===== src/rtl/sync_fifo_param.sv =====
// sync_fifo_param: single-clock FIFO with occupancy count, almost-full/empty flags and sticky errors
module sync_fifo_param #(
  parameter int DATA_W = 128,
  parameter int DEPTH = 16,
  parameter int AF_THRESH = DEPTH - 2,
  parameter int AE_THRESH = 2,
  localparam int CNT_W = $clog2(DEPTH) + 1
) (
  input  logic              clk,
  input  logic              rstn,
  input  logic              i_wren,
  input  logic [DATA_W-1:0] i_wrdata,
  input  logic              i_rden,
  input  logic              i_clr_err,
  output logic [DATA_W-1:0] o_rddata,
  output logic              o_rdvalid,
  output logic              o_full,
  output logic              o_empty,
  output logic              o_alm_full,
  output logic              o_alm_empty,
  output logic [CNT_W-1:0]  o_count,
  output logic              o_overflow,
  output logic              o_underflow
);
  localparam int PTR_W = $clog2(DEPTH);
  localparam logic [CNT_W-1:0] FULL_CNT = CNT_W'(DEPTH);
  localparam logic [CNT_W-1:0] AF_CNT = CNT_W'(AF_THRESH);
  localparam logic [CNT_W-1:0] AE_CNT = CNT_W'(AE_THRESH);
  logic [DATA_W-1:0] r_mem [DEPTH];
  logic [PTR_W-1:0]  r_wr_ptr, r_rd_ptr;
  logic              w_wr_ok, w_rd_ok;
  logic [CNT_W-1:0]  w_count_nxt;
  assign w_wr_ok = i_wren & ~o_full;
  assign w_rd_ok = i_rden & ~o_empty;
  assign w_count_nxt = o_count + CNT_W'(w_wr_ok) - CNT_W'(w_rd_ok);
  always_ff @(posedge clk)
    if (w_wr_ok) r_mem[r_wr_ptr] <= i_wrdata;
  // flags decode the next count so they line up with o_count after each edge
  always_ff @(posedge clk or negedge rstn)
    if (!rstn) begin
      r_wr_ptr    <= '0;
      r_rd_ptr    <= '0;
      o_rddata    <= '0;
      o_rdvalid   <= 1'b0;
      o_count     <= '0;
      o_full      <= 1'b0;
      o_empty     <= 1'b1;
      o_alm_full  <= 1'b0;
      o_alm_empty <= 1'b1;
      o_overflow  <= 1'b0;
      o_underflow <= 1'b0;
    end else begin
      r_wr_ptr    <= r_wr_ptr + PTR_W'(w_wr_ok);
      r_rd_ptr    <= r_rd_ptr + PTR_W'(w_rd_ok);
      o_rdvalid   <= w_rd_ok;
      if (w_rd_ok) o_rddata <= r_mem[r_rd_ptr];
      o_count     <= w_count_nxt;
      o_full      <= w_count_nxt == FULL_CNT;
      o_empty     <= w_count_nxt == '0;
      o_alm_full  <= w_count_nxt >= AF_CNT;
      o_alm_empty <= w_count_nxt <= AE_CNT;
      o_overflow  <= (i_wren & o_full) | (o_overflow & ~i_clr_err);
      o_underflow <= (i_rden & o_empty) | (o_underflow & ~i_clr_err);
    end
endmodule


===== config.mk =====
export PLATFORM = ihp-sg13g2
export DESIGN_NAME = sync_fifo_param
export DESIGN_NICKNAME = d
export VERILOG_FILES = /design/src/rtl/sync_fifo_param.sv
export SDC_FILE = /design/constraint.sdc
export NUM_CORES = 2
export LEC_CHECK = 0
export BUFFER_PORTS_ARGS = -buffer_cell sg13g2_buf_2
export CORE_MARGIN = 20
export CORE_UTILIZATION = 40
export CTS_CLUSTER_SIZE = 8
export DETAILED_ROUTE_END_ITERATION = 6
export PLACE_DENSITY = 0.68
export SLEW_MARGIN = 30
export SYNTH_ARGS = -nofsm -noshare
export SYNTH_HDL_FRONTEND = slang
export SYNTH_SLANG_ARGS = --single-unit

===== constraint.sdc =====
create_clock -name clk -period 3.6 [get_ports clk]
set_input_delay 0.36 -clock clk [delete_from_list [all_inputs] [get_ports clk]]
set_output_delay 0.36 -clock clk [all_outputs]
set_load 0.05 [all_outputs]

# Word level (Yosys, flattened, before mapping)
# Memories as Yosys holds them, arrays and structs flattened. A register that Yosys moved wholly into a read port is not among the register bits.
# Index checks and enable logic that the tools add are counted.
# totals
mem_bits_ro	0
out_inout_bits	140
ff_bits	20
wordCells	33
latch_bits	0
mem_bits_rw	2048
input_bits	133
mem_count	1
# op_classes
shifts	0
muxes	2
mul	0
n_reduce_logical	2
order_cmp	2
div	0
n_eq_ne	1
bitwise	11
add_sub_neg	4
# memory_table
name	words	word_bits	rd	rd_clocked_by_memory_dff	write_ports	line	text
r_mem	16	128	1	1	1	29	logic [DATA_W-1:0] r_mem [DEPTH];
# ops
operator	n
$add A4 B1 Y4	2
$and A1 B1 Y1	6
$add A5 B1 Y5	1
$eq A5 B5 Y1 const B	1
$ge A5 B4 Y1 const B	1
$le A5 B2 Y1 const B	1
$logic_not A5 Y1	1
$sub A5 B1 Y5	1
$not A1 Y1	3
$mux W1	2
$or A1 B1 Y1	2
$logic_not A1 Y1	1

# Depth between registers and ports, before layout
# depth
word_depth	5
mapped_depth	10

# Worst setup path before layout
# No wires, ideal clock.
# synth_timing
kind	input to register
from	input i_wren
to	memory r_mem[0][100]
stages	9
setup_ns	0.122
n_path_buf	5
arrival_ns	1.276
path_slack_ns	2.202
cell_sequence	nor2b_2 buf_8 buf_16 nand2_2 nor4_2 buf_8 buf_16 buf_16 mux2_1
# synth_between
elab_chain_len	3
# synth_rtl
item	line	text
start, declared	11	input logic i_wren,
$and A1 B1 Y1	33	assign w_wr_ok = i_wren & ~o_full;
$mux W1	37	if (w_wr_ok) r_mem[r_wr_ptr] <= i_wrdata;
$mux W1 (implied by the code)	37	
end, declared	29	
# Every way passes these cells.

# Final worst setup path
# layout_timing
from	input i_wren
to	memory r_mem[3][41]
# The elaborated chain is that of the path after synthesis.

==> reports/results.ini <==
[logic_synthesis]
synth_area_leaders = dfrbpq_1 57%, mux2_1 22%, mux4_1 3.8%
synth_top_flop_cell = dfrbpq_1
synth.most_common_cell = mux2_1
seq_area_frac_synth_pct = 57.4
synthDominantCellAreaShare_pct = 57.4
syn_area_um2 = 187000
synth_mux_area_share_pct = 26.2
synth_top_area_cell = dfrbpq_1
ys_ff_latch = 2196
synth-simple-area-share_pct = 3.72
synth_xor_area_share_pct = 0.0930
synth_comb_area_leader = multiplexers
synth-compound-area-share_pct = 5.39
yosys_warnings = 1
synth_area_per_cell_um2 = 25.3
ys_types = 38
syn_inst = 7404
ys_top_cells_by_count = 2,315 x mux2_1, 2,196 x dfrbpq_1, 456 x o21ai_1

[die]
die_width_um = 724
nWellTaps = 0
io-pin-count = 273
dieArea_um2 = 525000
die_h_um = 724
rows = 180
start_util_pct = 40.2
core_um2 = 465000

[global_routing]
antenna_found_initial = 20
grt_pass1_vias = 69100
grt_max_degree = 17
grt_overflow_total = 0
grt_pass1_wl_um = 585000
grt_usage_pct = 9.65

[drt]
via_count = 64300
drt_iter0_drc = 3035
ant_nets = 0
drc = 0
wl_um = 406000
route.detailed.wl_per_inst_um = 38.6
first_pass_iters = 5
avgViaCountPerCell = 6.10

[pwr]
share_comb_of_total_power_pct = 25.7
power.clock.fraction_pct = 23.2
total_power_mw = 104
cellPowerDensity_nw_per_um2 = 472
seqPwrFrac_pct = 51.1
p_int_mw = 79.0
ir_drop_mv = 11.6
swShare_pct = 24.2
power_leakage_nw = 16900
switching_power_mw = 25.2

[sta]
relSlewSlack_pct = 44.7
min_period_over_period_pct = 73.1
tns_ps = 0
rsz0062_at_grt = false
drv_fanout = 1
period_minus_slack_ps = 2630
setup_viol = 0
slew_violations = 0
fin_ws_ps = 969
max_freq_mhz = 380
worstMarginPinSlew_ps = 1390
hold_viol_final = 0
skew_ps = 18.2

[setup_path]
worstReg2RegEnd = o_rddata[75]
critPathKind = input pin to flop
cp.depth = 9
max_stage_delay_ps = 560
cp.required_ps = 3930
path_delay_family = simple AND/OR/NAND/NOR gates
arrival_ps = 2960
crit_top_cell = buf_2
cp_max_fo = 8
crit_path_cell_trace = dlygate4sd3_1 -> buf_2 -> nor2b_2 -> nand3_1 -> nor3_2 -> buf_2 -> buf_2 -> buf_2 -> mux2_1
rr_worst_depth = 11
crit_slowest_cell = nor3_2
worstSetupEndpointType = flop
rr_startpoint = r_rd_ptr[2]
start_kind = input pin
rrSetupSlack_ps = 1100
cp-startpoint = i_wren
critPathBufInv = 5

[layout]
fillCellCount = 25200
drive_gt1_share_pct = 7.87
multi_input_area_um2 = 66400
regArea_um2 = 108000
areaGrowthSynthToFinish_pct = 17.7
instances_no_fill = 10500
fin_nets = 10600

[worst_hold_path]
holdCritStartpoint = i_wrdata[29]
holdPathStages = 2
hold_end = r_mem[1][29]
holdCritPathClass = input pin to flop

[cts]
cts_setup_buffers = 0
cts_resized = 0
clk_latency_ps = 470
htreeDepth = 6
clkSinkCount = 2196
cts_buffer_depth = 4
cts_tree = built
postCtsHoldBufs = 109
cts_root_buf = buf_16
cts_buffers = 356
clk_pin_slew_ps = 20

[run_status]
status = finished with violations
violations = max-fanout violations

[place]
hpwlAfterDp_um = 304000
place_inst = 10000
place_ws_ps = 828
io_buffer_count = 272
place_congestion = 0.481

[run]
maxCapViolCount = 0

==> power groups by stage <==
stage	clock, mW	combinational [mW]	sequential, mW
2_1_floorplan	0	20.4	52.7
3_3_place_gp	0	26.2	53.0
3_5_place_dp	0	26.5	53.4
4_1_cts	24.1	26.8	53.2
5_1_grt	25.1	28.9	54.0
6_report	24.1	26.8	53.2
==> cell usage in the layout, fill, tap and decap left out, types with 2 or more instances in the layout <==
master and instances:
nand2b_1 364, and2_1 43, xnor2_1 10, antennanp 2, buf_4 18, mux4_1 187
nand4_1 20, dlygate4sd3_1 114, buf_1 993, tiehi 2048, xor2_1 2, nor2b_1 71
buf_8 13, or2_1 3, nand2_1 70, inv_4 2, nor3_1 38, nor2_2 9
or3_1 2, mux2_1 2315, nor2_1 51, buf_16 401, buf_2 377, a22oi_1 246
nor4_1 2, nand3_1 93, nor3_2 5, a21oi_1 240, a221oi_1 75, dfrbpq_1 2196
inv_1 63, o21ai_1 456
==> worst max-delay path by stage <==
stage	to	slack [ps]
2_1_floorplan	r_mem[0][100]	2200
3_3_place_gp	r_mem[0][68]	850
3_5_place_dp	r_mem[0][81]	830
4_1_cts	o_rddata[79]	1050
5_1_grt	o_rddata[38]	910
6_report	r_mem[3][41]	970
==> metal layers <==
metal   share of wire (%)  wire length [µm]  global-route usage [%]  vias up
Metal1                  -                 -                       -    32700
Metal2                 51            207000                    22.3    30500
Metal3                 47            191000                    16.6     1025
Metal4                1.8              7340                   0.114       36
Metal5               0.13               528                  0.0293        -
==> state kept, by name, indices dropped and copies added, names as in the netlist, 4 cells and up <==
signal / count
o_rddata: 128
r_rd_ptr: 4
r_wr_ptr: 4
r_mem: 2048
o_count: 5
==> layout make-up <==
type | count | share of cell area [%]
antenna | 2 | 0.00494
clock buffer | 401 | 8.25
clock inverter | 1 | 0.00494
inverter | 64 | 0.161
multi-input combinational | 4310 | 30.1
sequential | 2196 | 48.8
tie | 2048 | 6.74
timing repair buffer | 1515 | 5.92
==> kinds of logic after synthesis <==
logic type | Yosys count
xor+xnor | 12
simple gates | 777
buf+inv | 897
other cells | 1
mux | 2502
compound gates | 1019
flops | 2196
==> per-stage QoR <==
step | cell area [µm²] | hold WS, ps | util, %
3_3_place_gp | 200000 | 284 | 43.1
3_5_place_dp | 200000 | 287 | 43.1
4_1_cts | 220000 | 4.54 | 47.3
5_1_grt | 220000 | 3.58 | 47.4
6_report | 220000 | 154 | 47.4
2_1_floorplan | 202000 | 297 | -
No activity file was read; power rests on OpenSTA's default activity.
